<file path="config.mk">
export PLATFORM = asap7
export DESIGN_NAME = mem_dump_reader
export DESIGN_NICKNAME = d
export VERILOG_FILES = /design/src/rtl/mem_dump_reader.sv
export SDC_FILE = /design/constraint.sdc
export NUM_CORES = 1
export LEC_CHECK = 0
export BUFFER_PORTS_ARGS = -buffer_cell BUFx4_ASAP7_75t_R
export CORE_MARGIN = 2.5
export CORE_UTILIZATION = 54
export CORNER = TC
export DETAILED_ROUTE_END_ITERATION = 10
export GPL_TIMING_DRIVEN = 0
export PLACE_DENSITY = 0.86
export SLEW_MARGIN = 20
export SYNTH_ARGS = -nofsm -noshare
export SYNTH_HDL_FRONTEND = slang
export SYNTH_SLANG_ARGS = --single-unit
export TNS_END_PERCENT = 100
</file>
<file path="constraint.sdc">
# times in ps, capacitances in fF
create_clock -name clock_i -period 680 [get_ports clock_i]
set_clock_uncertainty 20 [all_clocks]
set_input_delay 34 -clock clock_i [delete_from_list [all_inputs] [get_ports clock_i]]
set_output_delay 34 -clock clock_i [all_outputs]
set_load 1 [all_outputs]
</file>
<file path="src/rtl/mem_dump_reader.sv">
// mem_dump_reader: reads WORD_COUNT words from BASE_ADDR and streams them out as big-endian bytes.
// Define DUMP_CHECKSUM_EN to append a two's-complement checksum byte after the data.
module mem_dump_reader #(
    parameter logic [31:0] BASE_ADDR  = 32'd0,
    parameter int          WORD_COUNT = 300,
    parameter int          CNT_WIDTH  = 16
) (
    input  logic        clock_i,
    input  logic        reset_n_i,
    input  logic        start_i,
    output logic        busy_o,
    output logic        done_o,
    output logic [31:0] mem_address_o,
    output logic        mem_read_enabled_o,
    input  logic [31:0] mem_data_i,
    output logic [7:0]  tx_data_o,
    output logic        tx_valid_o,
    input  logic        tx_ready_i
);
`ifdef DUMP_CHECKSUM_EN
    typedef enum logic [2:0] {IDLE, REQ, LATCH, SEND, CKSUM, DONE} state_t;
`else
    typedef enum logic [2:0] {IDLE, REQ, LATCH, SEND, DONE} state_t;
`endif
    localparam logic [CNT_WIDTH-1:0] LAST = CNT_WIDTH'(WORD_COUNT);
    state_t               state_q;
    logic [CNT_WIDTH-1:0] cnt_q, cnt_d;
    logic [1:0]           idx_q, idx_d;
    logic [31:0]          word_q, addr_q;
    logic [7:0]           tx_data_q;
    logic                 busy_q, done_q, re_q, tx_valid_q, accept;
`ifdef DUMP_CHECKSUM_EN
    logic [7:0]           sum_q, sum_d;
    assign sum_d = sum_q + tx_data_q;
`endif
    assign cnt_d  = cnt_q + CNT_WIDTH'(1);
    assign idx_d  = idx_q - 2'd1;
    assign accept = tx_valid_q & tx_ready_i;
    always_ff @(posedge clock_i or negedge reset_n_i) begin
        if (!reset_n_i) begin
            state_q    <= IDLE;
            cnt_q      <= '0;
            idx_q      <= 2'd3;
            word_q     <= '0;
            addr_q     <= BASE_ADDR;
            tx_data_q  <= '0;
            busy_q     <= 1'b0;
            done_q     <= 1'b0;
            re_q       <= 1'b0;
            tx_valid_q <= 1'b0;
`ifdef DUMP_CHECKSUM_EN
            sum_q      <= '0;
`endif
        end else begin
            done_q <= 1'b0;
            case (state_q)
                IDLE: if (start_i) begin
                    busy_q <= 1'b1;
                    cnt_q  <= '0;
`ifdef DUMP_CHECKSUM_EN
                    sum_q  <= '0;
`endif
                    if (WORD_COUNT == 0) begin
`ifdef DUMP_CHECKSUM_EN
                        state_q    <= CKSUM;
                        tx_data_q  <= 8'h00;
                        tx_valid_q <= 1'b1;
`else
                        state_q <= DONE;
                        done_q  <= 1'b1;
`endif
                    end else begin
                        state_q <= REQ;
                        addr_q  <= BASE_ADDR;
                        re_q    <= 1'b1;
                    end
                end
                REQ: begin
                    state_q <= LATCH;
                    re_q    <= 1'b0;
                end
                LATCH: begin
                    state_q    <= SEND;
                    word_q     <= mem_data_i;
                    idx_q      <= 2'd3;
                    tx_data_q  <= mem_data_i[31:24];
                    tx_valid_q <= 1'b1;
                end
                SEND: if (accept) begin
`ifdef DUMP_CHECKSUM_EN
                    sum_q <= sum_d;
`endif
                    if (idx_q != 2'd0) begin
                        idx_q     <= idx_d;
                        tx_data_q <= 8'(word_q >> {idx_d, 3'b000});
                    end else begin
                        cnt_q      <= cnt_d;
                        tx_valid_q <= 1'b0;
                        if (cnt_d != LAST) begin
                            state_q <= REQ;
                            addr_q  <= BASE_ADDR + 32'(cnt_d);
                            re_q    <= 1'b1;
                        end else begin
`ifdef DUMP_CHECKSUM_EN
                            state_q    <= CKSUM;
                            tx_data_q  <= -sum_d;
                            tx_valid_q <= 1'b1;
`else
                            state_q <= DONE;
                            done_q  <= 1'b1;
`endif
                        end
                    end
                end
`ifdef DUMP_CHECKSUM_EN
                CKSUM: if (accept) begin
                    state_q    <= DONE;
                    done_q     <= 1'b1;
                    tx_valid_q <= 1'b0;
                end
`endif
                DONE: begin
                    state_q <= IDLE;
                    busy_q  <= 1'b0;
                end
                default: state_q <= IDLE;
            endcase
        end
    end
    assign busy_o             = busy_q;
    assign done_o             = done_q;
    assign mem_address_o      = addr_q;
    assign mem_read_enabled_o = re_q;
    assign tx_data_o          = tx_data_q;
    assign tx_valid_o         = tx_valid_q;
endmodule

</file>
==> impl_metrics.tcl, run 1 <==
set metrics [dict create \
    synth_cell_types 31 \
    critPathMaxStageDelay_ps 86 \
    die_y_microns 15.8 \
    power.internal_w 0.000447 \
    p_leak_nw 60.2 \
    syn_inst 439 \
    area_delta_synth_final_pct 31.1 \
    outcome "finished clean" \
    place_congestion 0.569 \
    yosys_register_bits 81 \
    clkLatencyLatePin_ps 65 \
    start_util 0.555 \
    worstMarginPinSlew_ps 212 \
    cts_setup_buffers 0 \
    grt_max_degree 82 \
    std_cell_rows 39 \
    crit_path_end_kind "register" \
    reg2regPathDepth 9 \
    final_common_cell "BUFx2" \
    post-synth-top-area-cell "DFFASRHQNx1" \
    port_buffers 63 \
    chipWidth_microns 15.8 \
    worst-path-stages 9 \
    grt_usage 0.0706 \
    combPwrFrac 0.526 \
    clockBufferDepth 2 \
    min_period_ps 491 \
    setup_viol 0 \
    cts_tree "done" \
    drive_gt1_frac 0.367 \
    fin_cells 757 \
    slew_violations 0 \
    numCtsBuffers 9 \
    netlist_area_sq_um 62.8 \
    peakVddDrop_mv 4.39 \
    relSlewSlack 0.338 \
    pin_count 80 \
    drt_iter0_markers 124 \
    clkPwrFrac 0.132 \
    viasPerCell 6.60 \
    dr.pass1.iters 4 \
    power_switching_share 0.378 \
    placedCellCount 675 \
    netlist_top_cells_area "DFFASRHQNx1, AO21x1, NOR2x1" \
    yosys_most_used_dff "DFFASRHQNx1" \
    synthDominantCellAreaShare 0.489 \
    slowest_stage "DFFASRHQNx1" \
    avgSynthCellArea_sq_um 0.143 \
    wl_per_cell_microns 1.93 \
    die_area_sq_um 249 \
    power_density_nw_per_um2 8730 \
    grt_overflow_total 0 \
    crit_family "simple AND/OR/NAND/NOR gates" \
    path_cells "OR5x1 -> BUFx6f -> OR4x1 -> NOR2x1 -> XNOR2x2 -> OR4x2 -> NAND2x1 -> BUFx3 -> AO21x1" \
    cts_max_level 3 \
    cp-start-kind "register" \
    worstPathRequired_ps 708 \
    min_path_type "input pin to register" \
    fin_crit_sh 0.722 \
    max_freq_mhz 2040 \
    layout_common_cells "BUFx2, DFFASRHQNx1, TIEHIx1, BUFx4, AO21x1" \
    drc 0 \
    drt_wl_total_mm 1.46 \
    crit_type "register to register" \
    final_hold_viol_count 0 \
    power_w 0.000719 \
    cp_data_arrival_time_ps 519 \
    drv_cap 0 \
    fillers 548 \
    grt_pass1_vias 4508 \
    ys_warn_count 1 \
    seq_area_frac_synth 0.489 \
    postSynth.asyncResetShare 1.00 \
    antenna_cells 0 \
    switchingPower_w 0.000272 \
    ant_nets 0 \
    cts.sinks 81 \
    core_sq_um 113 \
    dr_total_vias 4994 \
    holdPathStages 3 \
    seq_power_share 0.342 \
    path_buf_inv 2 \
    grt_pass1_wl_mm 2.29 \
    nets 710 \
    ctsHoldBuffers 65 \
    post_cts_resized 0 \
    path_clk_slew_ps 25 \
    dpl.hpwl_mm 1.06 \
    crit_path_max_fanout 10 \
    finalSetupTns_ps 0 \
    cts_root_buf "BUFx4" \
    rsz0062_at_grt "no" \
]
==> state kept, by name, summed over array words and instances, names as in the netlist <==
signal              flops
busy_o                  1
cnt_q                  16
done_o                  1
idx_q                   2
mem_address_o          16
mem_read_enabled_o      1
state_q                 3
tx_data_o               8
tx_valid_o              1
word_q                 32
==> metrics by stage <==
stage / setup WS [ps] / hold slack (ps) / util / cell area, sq um
3_3_place_gp: 201 / 36.6 / 0.669 / 75.7
6_report: 189 / 4.77 / 0.727 / 82.3
5_1_grt: 178 / 3.63 / 0.727 / 82.3
2_1_floorplan: 227 / -12.7 / - / 67.0
4_1_cts: 191 / 1.88 / 0.727 / 82.2
3_5_place_dp: 194 / 37.1 / 0.669 / 75.7
==> area by class of cell <==
class                      instances  area (sq um)  share of cell area
sequential                        81          30.7               0.373
multi-input combinational        262          26.5               0.322
timing repair buffer             129          11.2               0.137
tie                               97          4.24              0.0515
buffer                            40          3.18              0.0386
inverter                          54          2.36              0.0287
tap                               78          2.27              0.0276
clock buffer                      13          1.60              0.0195
clock inverter                     3         0.233             0.00283
==> power by group through the flow <==
stage	registers, W	clock network [W]	logic (W)
2_1_floorplan	0.000243	0	0.000296
3_3_place_gp	0.000248	0	0.000363
3_5_place_dp	0.000249	0	0.000369
4_1_cts	0.000245	0.0000950	0.000377
5_1_grt	0.000249	0.0000992	0.000398
6_report	0.000246	0.0000945	0.000378
==> logic make-up after synthesis <==
family                 count (synthesis)  share of synthesized area
AO/OA/AOI/OAI                        133                      0.219
AND/OR/NAND/NOR                      118                      0.175
buffers and inverters                 94                     0.0882
flip-flops                            81                      0.489
XOR/XNOR                              11                     0.0281
other                                  2                    0.00139
==> per-layer routing <==
layer | routed length (microns) | up-vias | global-route usage | part of all wire
M6 | 2 | 0 | 0 | 0.0014
M5 | 66 | 4 | 0.0220 | 0.045
M4 | 218 | 58 | 0.0332 | 0.15
M1 | - | 1860 | - | -
M3 | 699 | 436 | 0.140 | 0.48
M2 | 473 | 2636 | 0.151 | 0.32
M7 | 0 | - | 0 | 0
==> cells in the mapped netlist (6+ instances only) <==
| master | count |
|---|---|
| DFFASRHQNx1 | 81 |
| AND4x1 | 13 |
| AND5x1 | 6 |
| OA22x2 | 8 |
| AOI21x1 | 8 |
| OR3x1 | 11 |
| XNOR2x2 | 8 |
| AND3x1 | 9 |
| OA21x2 | 6 |
| AND2x2 | 14 |
| AO21x1 | 71 |
| NAND2x1 | 11 |
| OAI21x1 | 13 |
| NOR2x1 | 37 |
| OA211x2 | 19 |
| INVx1 | 54 |
| BUFx2 | 34 |
| OR4x1 | 7 |
==> path summary, 6_finish.rpt <==
kind	startpoint	to	slack (ps)
max in group asynchronous	reset_n_i	idx_q[1]$_DFFE_PN1P_	541
setup reg to reg	cnt_q[0]$_DFFE_PN0P_	mem_address_o[4]$_DFFE_PN0P_	189
setup / recovery	cnt_q[0]$_DFFE_PN0P_	mem_address_o[4]$_DFFE_PN0P_	189
min in group asynchronous	reset_n_i	tx_data_o[3]$_DFFE_PN0P_	9
hold reg to reg	mem_address_o[14]$_DFFE_PN0P_	mem_address_o[14]$_DFFE_PN0P_	36
hold / removal	mem_data_i[12]	word_q[12]$_DFFE_PN0P_	5
==> tightest hold or removal path, cell delays in order <==
cell and delay [ps]:
BUFx4 19, OR4x1 16, OA21x2 18
(Power assumes the default switching activity.)
==> inputs of run 2 (changes only) <==
- ABC_AREA: not set -> 1
- clock period: 680 -> 500 ps (I/O delays scaled with it)
==> impl_metrics.tcl, run 2 <==
set metrics [dict create \
    place_congestion 0.526 \
    yosysMostFrequentCell "DFFASRHQNx1" \
    grt_pass1_wl_mm 2.48 \
    setup_viol 0 \
    cts_tree "done" \
    drt_wl_total_mm 1.58 \
    grt_usage 0.0725 \
    power_w 0.000990 \
    slowest_stage "DFFASRHQNx1" \
    worstPathRequired_ps 527 \
    post_dp_cell_area_sq_um 79.1 \
    regMostFlops "word_q" \
    die_y_microns 16.1 \
    wl_m3_microns 881 \
    power.internal_w 0.000585 \
    synthDominantCellAreaShare 0.464 \
    layout_common_cells "BUFx2, DFFASRHQNx1, TIEHIx1, BUFx4, INVx1" \
    layout_setup_ws_ps 69.4 \
    clkPwrFrac 0.143 \
    seq_area_frac_synth 0.464 \
    syn_inst 478 \
    postSynth.asyncResetShare 1.00 \
    power_switching_share 0.410 \
    start_util 0.557 \
    path_clk_slew_ps 27 \
    numCtsBuffers 9 \
    outcome "finished clean" \
    die_area_sq_um 258 \
    combPwrFrac 0.537 \
    largest_reg_flops 32 \
    clkLatencyLatePin_ps 64 \
    synth_cell_types 30 \
    chipWidth_microns 16.1 \
    fin_area_sq_um 88.1 \
    crit_type "register to register" \
    antenna_cells 0 \
    cts.sinks 81 \
    netlist_top_cells_area "DFFASRHQNx1, NOR2x1, AO21x1" \
    cpMostUsedCell "NAND2x2" \
    dpl.hpwl_mm 1.09 \
    grt_pass1_vias 4950 \
    core_sq_um 119 \
    path_buf_inv 1 \
    drc 0 \
    ys_warn_count 1 \
    dr.pass1.iters 3 \
    rsz0062_at_grt "no" \
    worstMarginPinSlew_ps 191 \
    clockBufferDepth 2 \
    relSlewSlack 0.404 \
    grt_max_degree 45 \
    drv_cap 0 \
    netlist_area_sq_um 66.2 \
    p_leak_nw 64.7 \
    wirelength_m2_microns 458 \
    critPathMaxStageDelay_ps 79 \
    yosys_register_bits 81 \
    area_delta_synth_final_pct 33.1 \
    cp_data_arrival_time_ps 457 \
    power_density_nw_per_um2 11200 \
    reg2reg_slack_ps 69 \
    min_path_type "input pin to register" \
    path_cells "NOR2x2 -> NAND2x2 -> NOR2x2 -> NAND3x1 -> XOR2x2 -> NAND3x2 -> NOR2x1 -> AOI21x1 -> BUFx6f -> NAND2x2 -> NAND2x2" \
    drt_iter0_markers 118 \
    peakVddDrop_mv 5.69 \
    grt_overflow_total 0 \
    std_cell_rows 40 \
    finalSetupTns_ps 0 \
    ant_nets 0 \
    final_common_cell "BUFx2" \
    slew_violations 0 \
    wl_per_cell_microns 1.90 \
    switchingPower_w 0.000406 \
    dp_slack_ps 70.0 \
    viasPerCell 6.18 \
    avgSynthCellArea_sq_um 0.139 \
    crit_path_end_kind "register" \
    ys_top_cells_by_count "DFFASRHQNx1, INVx1, NOR2x1" \
    whs_ps 2.81 \
    pin_count 80 \
    seq_power_share 0.320 \
    fin_crit_sh 0.861 \
    cts_root_buf "BUFx4" \
    yosys_most_used_dff "DFFASRHQNx1" \
    cp-start-kind "register" \
    crit_family "simple AND/OR/NAND/NOR gates" \
    min_period_ps 431 \
    post-synth-top-area-cell "DFFASRHQNx1" \
    crit_path_max_fanout 10 \
    route.m4.wl_microns 181 \
    drive_gt1_frac 0.363 \
    final_hold_viol_count 0 \
    cts_max_level 3 \
    dr_total_vias 5113 \
    nets 778 \
    port_buffers 63 \
    max_freq_mhz 2320 \
]
[run 2: power groups by stage]
stage	registers (W)	logic [W]	clock network, W
floorplan	0.000313	0.000389	0
global placement	0.000319	0.000477	0
detailed placement	0.000320	0.000483	0
CTS	0.000316	0.000523	0.000141
global route	0.000320	0.000557	0.000147
finish	0.000317	0.000531	0.000142
[run 2: stage by stage]
step           utilization  std cells
6_report             0.741        827
5_1_grt              0.741        827
4_1_cts              0.737        820
3_5_place_dp         0.665        716
3_3_place_gp         0.665        716
2_1_floorplan            -        573
[run 2: cell type report]
| class | count | area [sq um] |
|---|---|---|
| Multi-Input combinational cell | 285 | 29.3 |
| Inverter | 74 | 3.28 |
| Fill cell | 534 | 30.8 |
| Clock inverter | 2 | 0.160 |
| Buffer | 36 | 2.80 |
| Tap cell | 80 | 2.33 |
| Sequential cell | 81 | 30.7 |
| Tie cell | 97 | 4.24 |
| Timing Repair Buffer | 158 | 13.4 |
| Clock buffer | 14 | 1.91 |
[run 2: logic make-up after synthesis]
logic type             Yosys count  share of synthesized area
XOR/XNOR                         3                    0.00727
buffers and inverters          110                     0.0918
AND/OR/NAND/NOR                153                      0.228
AO/OA/AOI/OAI                  129                      0.208
flip-flops                      81                      0.464
other                            2                    0.00132
[run 2: metal layers]
metal,share of wire,global-route usage
M7,0,0
M6,0,0
M5,0.034,0.0199
M4,0.11,0.0256
M3,0.56,0.169
M2,0.29,0.134
[run 2: worst paths after layout]
kind	from	end	cells past startpoint
setup / recovery	cnt_q[0]$_DFFE_PN0P_	mem_address_o[13]$_DFFE_PN0P_	11
min in group asynchronous	reset_n_i	cnt_q[7]$_DFFE_PN0P_	5
hold / removal	mem_data_i[16]	word_q[16]$_DFFE_PN0P_	4
hold reg to reg	mem_address_o[4]$_DFFE_PN0P_	mem_address_o[4]$_DFFE_PN0P_	1
max in group asynchronous	reset_n_i	state_q[1]$_DFFE_PN0P_	6
setup reg to reg	cnt_q[0]$_DFFE_PN0P_	mem_address_o[13]$_DFFE_PN0P_	11
[run 2: worst register-to-register path: cells and delay by family (launching register included)]
family / cells / stage delay [ps]
AO/OA/AOI/OAI: 1 / 41
XOR/XNOR: 1 / 41
buffers and inverters: 1 / 41
flip-flops: 1 / 79
AND/OR/NAND/NOR: 8 / 192
[run 2: repair_timing]
| action | CTS | global route |
|---|---|---|
| hold buffers | 88 | 7 |
| resized for setup | 0 | 0 |
| hold endpoints to repair | 120 | 7 |
| setup endpoints to repair | 0 | 0 |
| setup buffers | 0 | 0 |
==> inputs of run 3 (changes only) <==
- clock period: 500 -> 435 ps (I/O delays scaled with it)
==> impl_metrics.tcl, run 3 (synthesized netlist as in run 2, its figures left out) <==
set metrics [dict create \
    layout_common_cells "BUFx2, DFFASRHQNx1, TIEHIx1, BUFx4, INVx1" \
    hp-start "mem_data_i[24]" \
    power_density_nw_per_um2 13100 \
    path_clk_slew_ps 26 \
    r2r_start "state_q[0]$_DFFE_PN0P_" \
    antenna_cells 0 \
    clockBufferDepth 2 \
    setup_viol 0 \
    min_path_type "input pin to register" \
    grt_overflow_total 0 \
    grt_usage 0.0739 \
    crit_type "register to register" \
    startpoint "state_q[0]$_DFFE_PN0P_" \
    crit_path_end_kind "register" \
    pin_count 80 \
    drc 0 \
    rsz0062_at_grt "no" \
    viasPerCell 6.20 \
    cp_data_arrival_time_ps 445 \
    relSlewSlack 0.594 \
    wl_per_cell_microns 1.91 \
    ant_nets 0 \
    cts_root_buf "BUFx4" \
    std_cell_rows 40 \
    fin_util 0.752 \
    crit_path_max_fanout 10 \
    worstPathRequired_ps 462 \
    cts_max_level 3 \
    die_y_microns 16.1 \
    dr_total_vias 5226 \
    grt_pass1_vias 5051 \
    drv_cap 0 \
    chipWidth_microns 16.1 \
    grt_pass1_wl_mm 2.52 \
    drt_wl_total_mm 1.61 \
    drive_gt1_frac 0.376 \
    nets 794 \
    min_period_ps 418 \
    post_dp_cell_area_sq_um 79.1 \
    p_leak_nw 66.2 \
    port_buffers 63 \
    start_util 0.557 \
    worstMarginPinSlew_ps 130 \
    dr.pass1.iters 4 \
    clkLatencyLatePin_ps 65 \
    peakVddDrop_mv 6.50 \
    final_common_cell "BUFx2" \
    regMostFlops "word_q" \
    cts.sinks 81 \
    fin_area_sq_um 89.5 \
    dpl.hpwl_mm 1.09 \
    outcome "finished clean" \
    final_hold_viol_count 0 \
    max_freq_mhz 2390 \
    cts_tree "done" \
    finalSetupTns_ps 0 \
    cp-start-kind "register" \
    core_sq_um 119 \
    place_congestion 0.526 \
    largest_reg_flops 32 \
    drt_iter0_markers 122 \
    fin_crit_sh 0.962 \
    grt_max_degree 80 \
    numCtsBuffers 9 \
    slew_violations 0 \
    area_delta_synth_final_pct 35.1 \
    die_area_sq_um 258 \
]
run 3: per-stage QoR:
stage          worst slack [ps]  cells  total power (W)  hold WS [ps]
2_1_floorplan              41.6    573         0.000807         -24.9
3_3_place_gp               9.63    716         0.000914          33.9
3_5_place_dp               4.95    716         0.000923          34.2
4_1_cts                    2.74    832          0.00114         0.200
5_1_grt                    1.76    843          0.00121         0.226
6_report                   16.6    843          0.00117          2.27
run 3: per-layer routing:
metal,GRT usage,up-vias,wire length [microns]
M5,0.0230,0,65
M3,0.171,384,887
M6,0,0,0
M7,0,-,0
M1,-,1981,-
M4,0.0260,67,188
M2,0.135,2794,471
run 3: cell type report:
class,count,area [sq um]
flip-flops and latches,81,30.7
fillers,531,29.5
multi-input cells,285,29.3
repair buffers,174,14.7
tie cells,97,4.24
inverters,74,3.28
plain buffers,36,2.80
well taps,80,2.33
clock buffers,14,1.91
clock inverters,2,0.160
run 3: report_power, final:
group / total [W] / internal [W] / switching, W
Clock: 0.000163 / 0.0000852 / 0.0000773
Sequential: 0.000365 / 0.000301 / 0.0000643
Combinational: 0.000645 / 0.000311 / 0.000334
Total: 0.00117 / 0.000697 / 0.000476
run 3: repair_timing:
item | 4_1_cts | 5_1_grt
hold buffers | 100 | 6
endpoints found under the setup margin | 0 | 2
endpoints found under the hold margin | 120 | 7
setup buffers | 0 | 5
run 3: worst paths after layout:
kind / end / slack [ps] / cells after the start
worst max-delay path: cnt_q[11]$_DFFE_PN0P_ / 17 / 11
worst min-delay path: tx_data_o[0]$_DFFE_PN0P_ / 2 / 5
worst max register to register: cnt_q[11]$_DFFE_PN0P_ / 17 / 11
worst min register to register: mem_address_o[14]$_DFFE_PN0P_ / 36 / 1
max in group asynchronous: tx_data_o[2]$_DFFE_PN0P_ / 319 / 6
min in group asynchronous: idx_q[0]$_DFFE_PN1P_ / 13 / 6
run 3: worst max-delay path, cell delays in order, from the launching register on:
cell,delay (ps)
DFFASRHQNx1,86
INVx1,27
AND3x1,53
AND2x2,35
INVx1,11
AND2x2,22
INVx1,11
AOI21x1,11
INVx1,15
BUFx2,43
BUFx3,39
AO21x1,24
